## config.mk

```make
export PLATFORM = asap7
export DESIGN_NAME = spy_serial_tx
export DESIGN_NICKNAME = d
export VERILOG_FILES = /design/src/rtl/spy_serial_tx_pkg.sv /design/src/rtl/spy_bit_timer.sv /design/src/rtl/spy_serial_tx.sv
export SDC_FILE = /design/constraint.sdc
export NUM_CORES = 1
export LEC_CHECK = 0
export ABC_AREA = 1
export CORE_AREA = 1.5 1.5 12.3 7.2
export CORNER = TC
export CTS_CLUSTER_SIZE = 16
export DETAILED_ROUTE_END_ITERATION = 6
export DIE_AREA = 0 0 13.8 8.7
export DONT_BUFFER_PORTS = 1
export RECOVER_POWER = 25
export SYNTH_ARGS = -nofsm -noshare
export SYNTH_HDL_FRONTEND = slang
export SYNTH_SLANG_ARGS = --single-unit
```

## constraint.sdc

```tcl
# times in ps, capacitances in fF
create_clock -name CLK -period 303 [get_ports CLK]
set_clock_uncertainty 15 [all_clocks]
set_input_delay 15.15 -clock CLK [delete_from_list [all_inputs] [get_ports CLK]]
set_output_delay 15.15 -clock CLK [all_outputs]
set_load 10 [all_outputs]
```

## src/rtl/spy_serial_tx_pkg.sv

```systemverilog
// Shared definitions for the spy serial link: frame state encoding, line levels
// and the default bit period used by both the transmitter and the receiver.
package spy_serial_tx_pkg;

  typedef enum logic [2:0] {
    ST_IDLE  = 3'd0,
    ST_START = 3'd1,
    ST_DATA  = 3'd2,
    ST_PAR   = 3'd3,
    ST_STOP  = 3'd4
  } tx_state_t;

  localparam logic LINE_IDLE       = 1'b1;
  localparam int   SPY_DEFAULT_DIV = 16;

  // Odd parity over a zero-extended word; the extension bits do not change the XOR.
  function automatic logic odd_parity(input logic [31:0] d);
    return ~(^d);
  endfunction

endpackage

```

## src/rtl/spy_bit_timer.sv

```systemverilog
// DIV-modulus bit-period counter with synchronous clear. Pulses o_bit_end on the
// last clock of each bit and o_near_end on the clock before it.
module spy_bit_timer
  import spy_serial_tx_pkg::*;
#(
  parameter int DIV = SPY_DEFAULT_DIV
) (
  input  logic i_clk,
  input  logic i_clr,
  input  logic i_run,
  output logic o_near_end,
  output logic o_bit_end
);

  localparam int            CW   = $clog2(DIV);
  localparam logic [CW-1:0] LAST = CW'(DIV - 1);
  localparam logic [CW-1:0] PREV = CW'(DIV - 2);

  logic [CW-1:0] r_count;

  always_ff @(posedge i_clk) begin
    if (i_clr) begin
      r_count <= '0;
    end else if (i_run) begin
      r_count <= (r_count == LAST) ? '0 : r_count + 1'b1;
    end
  end

  assign o_bit_end  = i_run && (r_count == LAST);
  assign o_near_end = i_run && (r_count == PREV);

endmodule

```

## src/rtl/spy_serial_tx.sv

```systemverilog
// Spy link transmitter: start bit, WIDTH data bits LSB-first, optional odd parity,
// stop bit. Handshake: a word transfers on any CLK edge where LOAD and READY are both high.
module spy_serial_tx
  import spy_serial_tx_pkg::*;
#(
  parameter int WIDTH  = 16,
  parameter int DIV    = SPY_DEFAULT_DIV,
  parameter int PARITY = 1
) (
  input  logic             CLK,
  input  logic             CLR,
  input  logic [WIDTH-1:0] DATA,
  input  logic             LOAD,
  output logic             READY,
  output logic             BUSY,
  output logic             TXD
);

  localparam int            BW       = (WIDTH > 1) ? $clog2(WIDTH) : 1;
  localparam logic [BW-1:0] LAST_BIT = BW'(WIDTH - 1);

  tx_state_t        r_state;
  logic [WIDTH-1:0] r_shift;
  logic [BW-1:0]    r_bitcnt;
  logic             r_par;
  logic             r_ready;
  logic             r_busy;
  logic             r_txd;

  logic             w_accept;
  logic             w_bit_end;
  logic             w_near_end;
  logic [WIDTH-1:0] w_shift_next;

  assign w_accept     = LOAD && r_ready && !CLR;
  assign w_shift_next = r_shift >> 1;

  spy_bit_timer #(.DIV(DIV)) u_timer (
    .i_clk      (CLK),
    .i_clr      (CLR || w_accept),
    .i_run      (r_state != ST_IDLE),
    .o_near_end (w_near_end),
    .o_bit_end  (w_bit_end)
  );

  always_ff @(posedge CLK) begin
    if (CLR) begin
      r_state  <= ST_IDLE;
      r_shift  <= '0;
      r_bitcnt <= '0;
      r_par    <= 1'b0;
      r_ready  <= 1'b1;
      r_busy   <= 1'b0;
      r_txd    <= LINE_IDLE;
    end else if (w_accept) begin
      // Reached from IDLE or from the final stop clock, so back-to-back frames have no gap.
      r_state  <= ST_START;
      r_shift  <= DATA;
      r_par    <= odd_parity(32'(DATA));
      r_bitcnt <= '0;
      r_ready  <= 1'b0;
      r_busy   <= 1'b1;
      r_txd    <= 1'b0;
    end else begin
      case (r_state)
        ST_IDLE: begin
          r_ready <= 1'b1;
          r_busy  <= 1'b0;
          r_txd   <= LINE_IDLE;
        end
        ST_START: begin
          if (w_bit_end) begin
            r_state <= ST_DATA;
            r_txd   <= r_shift[0];
          end
        end
        ST_DATA: begin
          if (w_bit_end) begin
            r_shift <= w_shift_next;
            if (r_bitcnt == LAST_BIT) begin
              r_bitcnt <= '0;
              if (PARITY != 0) begin
                r_state <= ST_PAR;
                r_txd   <= r_par;
              end else begin
                r_state <= ST_STOP;
                r_txd   <= LINE_IDLE;
              end
            end else begin
              r_bitcnt <= r_bitcnt + 1'b1;
              r_txd    <= w_shift_next[0];
            end
          end
        end
        ST_PAR: begin
          if (w_bit_end) begin
            r_state <= ST_STOP;
            r_txd   <= LINE_IDLE;
          end
        end
        ST_STOP: begin
          if (w_near_end) begin
            r_ready <= 1'b1;
          end
          if (w_bit_end) begin
            r_state <= ST_IDLE;
            r_busy  <= 1'b0;
          end
        end
        default: begin
          r_state <= ST_IDLE;
          r_ready <= 1'b1;
          r_busy  <= 1'b0;
          r_txd   <= LINE_IDLE;
        end
      endcase
    end
  end

  assign READY = r_ready;
  assign BUSY  = r_busy;
  assign TXD   = r_txd;

endmodule

```

Word level (Yosys, flattened, before mapping)
Index checks and enable logic that the tools add are counted.

Add/subtract/negate cells: 2. Equality and inequality tests: 21. Reductions and logical operators: 20. Bitwise operators: 2. Multiplexer cells: 24.

Operator list (count): 16-bit two-way mux (3); 32-bit parity (1); 3-bit two-way mux (5); 3-bit by 2-bit inequality test with 1-bit output, second input constant (5); 3-bit case mux with 5 select lines (1); 4-bit equality test, second input constant (3); 6-bit AND reduction (2); 1-bit two-way mux (10); 2-bit by 1-bit inequality test with 1-bit output, second input constant (5); 4-bit by 1-bit adder with 4-bit output, second input constant (2); 4-bit two-way mux (2); 2-bit AND reduction (4); 3-bit by 2-bit equality test with 1-bit output, second input constant (2); 2-bit inequality test, second input constant (3); 1-bit logical AND (4); 1-bit case mux with 2 select lines (2); 1-bit case mux with 4 select lines (1); 4-bit AND reduction (1); 2-bit nonzero test (2); 3-bit by 1-bit equality test with 1-bit output, second input constant (1); 3-bit equality test, second input constant (1); 3-bit logical NOT (1); 3-bit inequality test, second input constant (1); 3-bit nonzero test (1); 5 further kinds (6).

Output and inout port bits: 3. Register bits after elaboration: 31.

Depth between registers and ports, before layout
Gate-level depths: netlist of the first run.

Word-level depth: 5. Mapped depth: 8.

Modules after synthesis
A second synthesis of the first run with hierarchy kept.

Cells, all modules: 211. Area, all modules: 27.921 µm².

Modules (own cells, without submodules): spy_serial_tx (instances 1, cells an instance 184, sequential area each 7.873 µm², area an instance 24.349 µm²); spy_bit_timer (instances 1, cells an instance 27, sequential area each 1.166 µm², area an instance 3.572 µm²).

Worst setup path after synthesis of the first run
No wires, ideal clock.

Path type: flip-flop to flip-flop. Start point: register r_ready, in the netlist READY. End point: register r_shift[10]. Cell stages (with the launch flop): 8. Data required time: 267.4 ps. Library setup time: 20.6 ps. Arrival time: 218.9 ps. Period minus slack after synthesis: 254.5 ps. Path slack: 48.5 ps. Cells stage by stage: DFFHQNx1 -> INVx3 -> AND3x4 -> BUFx12f -> NOR2x2 -> BUFx6f -> AO21x1 -> AOI21x1.

Cells in the longest elaborated chain, start to end: 4. Elaborated cells on any way between the ends: 6.

RTL lines: start: declaration (line spy_serial_tx.sv:26) `logic r_ready;`; start signal: assignment (line spy_serial_tx.sv:52) `r_ready <= 1'b1;`; start signal: assignment (line spy_serial_tx.sv:61) `r_ready <= 1'b0;`; start signal: assignment (line spy_serial_tx.sv:67) `r_ready <= 1'b1;`; 1-bit logical AND (*) (2 in series) (line spy_serial_tx.sv:35) `assign w_accept = LOAD && r_ready && !CLR;`; 2-bit nonzero test (no source line); 2-bit AND reduction (no source line); end signal: assignment (line spy_serial_tx.sv:79) `r_shift <= w_shift_next;`; end: declaration (line spy_serial_tx.sv:23) `logic [WIDTH-1:0] r_shift;`.

Every way passes the cells marked *; elsewhere a longest branch is shown, timed or not. A chain may end at the register's enable or synchronous reset.

Worst setup path after layout of the first run
Start point: register r_ready, in the netlist READY. End point: register r_shift[13].

The elaborated chain is that of the path after synthesis.

==> results.yml, run 1 <==
detailed_routing:
  route.m3.wl_um: 198
  vias_per_cell: 6.30
  postRouteAntennaNets: 0
  routed.top_layer: "M5"
  m2Wirelength_um: 214
  drtIter0Drc: 40
  route.detailed.drc: 0
  dr_total_vias: 1884
  wl_m4_um: 41
  wire_per_inst_um: 1.60
  wl_um: 478
  dr.pass1.iters: 2
worst_setup_path:
  r2r_cells: 8
  worstPathArrival_ps: 316
  cp_data_required_time_ps: 330
  cp-start-kind: "flop"
  rrSetupSlack_ps: 14
  path_class: "reg -> reg"
  r2r-end: "r_shift[13]"
  worstSetupEndpointType: "flop"
  r2r-start: "READY"
  worstPathMaxFanout: 31
grt:
  grt_pass1_vias: 1808
  globalRouteTotalUtil_pct: 5.21
  grt_overflow: 0
  grt_max_degree: 32
  grt_pass1_wl_um: 820
placement:
  routabilityCongestion: 0.483
  port_buffers: 0
  place_area_um2: 27.5
  hpwlAfterDp_um: 345
yosys:
  synth_area_um2: 27.2
  synth_xor_area_share_pct: 8.85
  synth_top_area_share_pct: 33.2
  synthTopCellsByCount: "31 x DFFHQNx1, 27 x AO21x1, 24 x NAND2x1"
  synth_comb_area_leader: "compound AO/OA/AOI/OAI gates"
  synthAdderAreaFrac_pct: 0
  netlist-cell-type-count: 29
  synthArstFlopShare_pct: 0
  avgSynthCellArea_um2: 0.128
  yosysTopAreaCell: "DFFHQNx1"
  synth-warning-count: 1
  synth_nets: 231
  synth_simple_gate_area_share_pct: 21.6
  synth.area.top_cells: "DFFHQNx1 33%, AOI21x1 9.4%, AO21x1 8.7%"
  ys.flop_type: "DFFHQNx1"
  ys_seq_area_share_pct: 33.2
  postSynthCellCount: 212
  yosysMostFrequentCell: "DFFHQNx1"
  synth_compound_area_share_pct: 28.3
  ys_seq_elements: 31
hold_path:
  hp-start: "DATA[14]"
  holdPathEnd: "r_shift[14]"
  hold_depth: 5
  min_path_type: "in -> reg"
clock_tree:
  cts_tree: "built"
  numCtsBuffers: 5
  root_buffer: "BUFx4"
  cts_buffer_depth: 2
  cts_setup_buffers: 0
  path_clk_slew_ps: 20
  clk_latency_ps: 54
  cts-hold-fix-buffers: 45
  clock_sinks: 31
  ctsResizeCount: 0
  cts_max_level: 2
run_status:
  status: "finished, final reports clean"
final_layout:
  multiInputGateArea_um2: 15.9
  syn2layout_area_growth_pct: 16.4
  drive_gt1_share_pct: 39.4
  fin_nets: 278
  fin_area_um2: 31.7
  final-seq-area_um2: 9.04
  n_antenna_cell: 0
  fillers: 291
power_and_ir_drop:
  p_leak_nw: 26.8
  power_density_nw_per_um2: 11600
  p_total_uw: 369
  max-vdd-ir-drop_mv: 5.28
die:
  boundaryPins: 22
  dieWidth_um: 13.8
  coreArea_um2: 58.0
  num_rows: 20
  initial_core_util_pct: 46.9
  die_h_um: 8.70
  die_area_um2: 120
sta:
  rsz0062_at_grt: "false"
  setup_violations: 0
  worstMarginPinSlew_ps: 108
  clock.fmax_mhz: 3460
  hold_viol: 0
  fin_tns_setup_ps: 0
  period_share_pct: 95.4
  slew_headroom_pct: 66.2
  slew_viol_final: 0
  layout_min_cycle_time_ps: 289
flow_run:
  drv_cap: 0
==> registers in the layout, summed over array words and instances, names as in the netlist <==
signal,flops
r_shift,16
r_bitcnt,4
u_timer.r_count,4
r_state,3
BUSY,1
READY,1
TXD,1
r_par,1
==> how the worst max path moves through the flow <==
stage | slack (ps) | start | end | cells past startpoint
after global routing | 5 | u_timer.r_count[0] | r_shift[4] | 6
after global placement | 39 | u_timer.r_count[0] | r_shift[4] | 6
final | 14 | READY | r_shift[13] | 8
after floorplan | 49 | READY | r_shift[10] | 7
after CTS | 20 | READY | r_shift[11] | 8
after detailed placement | 33 | u_timer.r_count[0] | r_shift[4] | 6
==> routing by layer <==
metal	up-vias	GRT usage, %
M4	23	2.57
M5	0	1.92
M3	74	8.67
M6	0	0
M7	-	0
M1	793	-
M2	994	12.6
==> critical path, stage by stage, from the launching register on <==
cell and delay (ps):
DFFHQNx1 61, INVx3 30, AND3x4 42, BUFx6f 34, NAND2x1 14, BUFx2 21, OA21x2 16, BUFx2 19
AOI21x1 11
==> metrics by stage <==
step	util, %	hold WS (ps)	cells	worst slack [ps]
after floorplan	-	6.78	212	48.5
after global routing	54.5	0.930	299	5.32
after detailed placement	47.5	6.44	246	32.8
final	54.5	1.45	299	13.9
after global placement	47.5	7.33	246	39.4
after CTS	54.5	0.0207	298	20.0
==> layout make-up <==
| type | count | area share (%) |
|---|---|---|
| clock buffer | 7 | 2.63 |
| inverter | 24 | 3.64 |
| multi-input combinational | 149 | 50.2 |
| sequential | 31 | 28.6 |
| tap | 40 | 3.68 |
| timing repair buffer | 48 | 11.3 |
==> cells in the final DEF, fill, tap and decap left out, types with 4 or more instances in the layout <==
master    count
AND3x1       10
DFFHQNx1     31
BUFx4         5
OR3x1         4
INVx1        20
NAND2x1      24
AO21x1       27
OAI21x1       5
OA21x2       17
BUFx2        47
AOI21x1      22
NOR2x1       10
XOR2x2       12
==> logic make-up (layout without fill, tap and decap cells) <==
logic type / Yosys count / in the layout
DFF: 31 / 31
buffers and inverters: 32 / 79
and+or+nand+nor: 60 / 60
AOI/OAI and AO/OA: 74 / 74
xor gates and xnor gates: 15 / 15
==> where the power goes <==
part | internal, mW | total (mW) | switching, mW
sequential | 0.139 | 0.147 | 0.00818
combinational | 0.0613 | 0.131 | 0.0700
clock | 0.0496 | 0.0902 | 0.0406
total | 0.250 | 0.369 | 0.119
No activity file was read; power rests on OpenSTA's default activity.
==> run 2: changes to the inputs <==
CORE_AREA = 1.5 1.5 13.3 7.7   (was 1.5 1.5 12.3 7.2)
DIE_AREA = 0 0 14.8 9.2   (was 0 0 13.8 8.7)
==> run 2 against run 1 <==
  * Critical path type unchanged
  * Via count up 2.3%
  * Clock power decreased by 21%
  * Flip-flop and latch count is the same
  * Utilization is 8.8 points lower
  * Largest cell class unchanged
  * Non-clock buffer count increased by 7
  * Critical endpoint is now r_shift[10]
  * Die area grew 13%
  * Global-route usage decreased by 0.46 points
  * First-iteration DRC count fell by 45%
  * Total power decreased by 4.1%
  * Sequential share of layout area is 0.30 points lower
==> results.yml, run 2 (synthesis results as in run 1) <==
sta:
  rsz0062_at_grt: "false"
  holdWs_ps: 1.62
  hold_viol: 0
  slew_headroom_pct: 65.3
  setup_violations: 0
  clock.fmax_mhz: 3550
  worst_slack_ps: 21.5
  period_share_pct: 92.9
  slew_viol_final: 0
  layout_min_cycle_time_ps: 281
  worstMarginPinSlew_ps: 111
  fin_tns_setup_ps: 0
detailed_routing:
  postRouteAntennaNets: 0
  dr.pass1.iters: 2
  dr_total_vias: 1927
  route.m3.wl_um: 195
  route.detailed.drc: 0
  drtIter0Drc: 22
  wire_per_inst_um: 1.62
  m2Wirelength_um: 235
  vias_per_cell: 6.24
  wl_m4_um: 50
  wl_um: 502
final_layout:
  layout_commonest_cell: "BUFx2"
  top_register: "r_shift"
  final_cell_mix: "54 x BUFx2, 31 x DFFHQNx1, 27 x AO21x1"
  n_antenna_cell: 0
  instances_no_fill: 309
  fin_area_um2: 32.0
  post-route-util_pct: 45.7
  syn2layout_area_growth_pct: 17.6
  reg.largest.list: "r_shift: 16 flops, r_bitcnt: 4 flops, u_timer.r_count: 4 flops"
  largest_register_ffs: 16
  drive_gt1_share_pct: 40.8
  fin_nets: 285
clock_tree:
  clk_latency_ps: 54
  path_clk_slew_ps: 19
  root_buffer: "BUFx4"
  ctsResizeCount: 0
  clock_sinks: 31
  cts-hold-fix-buffers: 49
  numCtsBuffers: 5
  cts_max_level: 2
  cts_setup_buffers: 0
  cts_buffer_depth: 2
  cts_tree: "built"
power_and_ir_drop:
  power_density_nw_per_um2: 11100
  p_total_uw: 354
  max-vdd-ir-drop_mv: 2.80
  p_leak_nw: 27.0
die:
  dieWidth_um: 14.8
  num_rows: 22
  die_h_um: 9.20
  boundaryPins: 22
  coreArea_um2: 69.9
  initial_core_util_pct: 38.9
  die_area_um2: 136
hold_path:
  min_path_type: "in -> reg"
  hold_depth: 4
placement:
  port_buffers: 0
  place_area_um2: 27.8
  dp.cells: 252
  dp_slack_ps: 41.4
  routabilityCongestion: 0.513
  hpwlAfterDp_um: 350
worst_setup_path:
  crit_chain: "INVx3 -> AND3x4 -> BUFx3 -> NAND2x1 -> BUFx2 -> OA21x2 -> BUFx2 -> AOI21x1"
  crit_family: "buffers and inverters"
  r2r_cells: 8
  cp_num_buf_inv: 4
  cp-start-kind: "flop"
  worstPathMaxFanout: 31
  crit_top_cell: "BUFx2"
  cp_data_required_time_ps: 329
  path_class: "reg -> reg"
  cp.depth: 8
  worstPathArrival_ps: 308
  cp_slowest_cell: "DFFHQNx1"
  critPathMaxStageDelay_ps: 61
  worstSetupEndpointType: "flop"
grt:
  grt_max_degree: 32
  grt_pass1_wl_um: 800
  grt_pass1_vias: 1736
  globalRouteTotalUtil_pct: 4.74
  grt_overflow: 0
flow_run:
  drv_cap: 0
run_status:
  status: "finished, final reports clean"
[run 2: report_power, final]
| part | total (mW) | switching [mW] | internal, mW |
|---|---|---|---|
| clock | 0.0714 | 0.0383 | 0.0331 |
| sequential | 0.147 | 0.00813 | 0.139 |
| combinational | 0.135 | 0.0712 | 0.0637 |
[run 2: area by class of cell]
| cell class | instances | area, µm² |
|---|---|---|
| Sequential cell | 31 | 9.04 |
| Tap cell | 44 | 1.28 |
| Clock buffer | 6 | 0.583 |
| Fill cell | 354 | 37.9 |
| Multi-Input combinational cell | 149 | 15.9 |
| Timing Repair Buffer | 55 | 4.04 |
| Inverter | 24 | 1.15 |
[run 2: final timing paths]
path                                   from           to  slack, ps
worst min register to register  r_bitcnt[2]  r_bitcnt[2]         38
worst max-delay path                  READY  r_shift[10]         22
worst max register to register        READY  r_shift[10]         22
worst min-delay path                   LOAD  r_bitcnt[3]          2
[run 2: per-layer routing]
layer | part of all wire [%] | track usage (%) | vias to the layer above
M7 | 0 | 0 | -
M6 | 0 | 0 | 0
M5 | 4.2 | 1.45 | 0
M4 | 10 | 2.54 | 23
M3 | 39 | 7.36 | 87
M2 | 47 | 12.1 | 1011
M1 | - | - | 806
[run 2: tightest hold or removal path: stages]
cell	delay, ps
BUFx2	13
BUFx2	17
AO21x1	24
AOI221x1	14
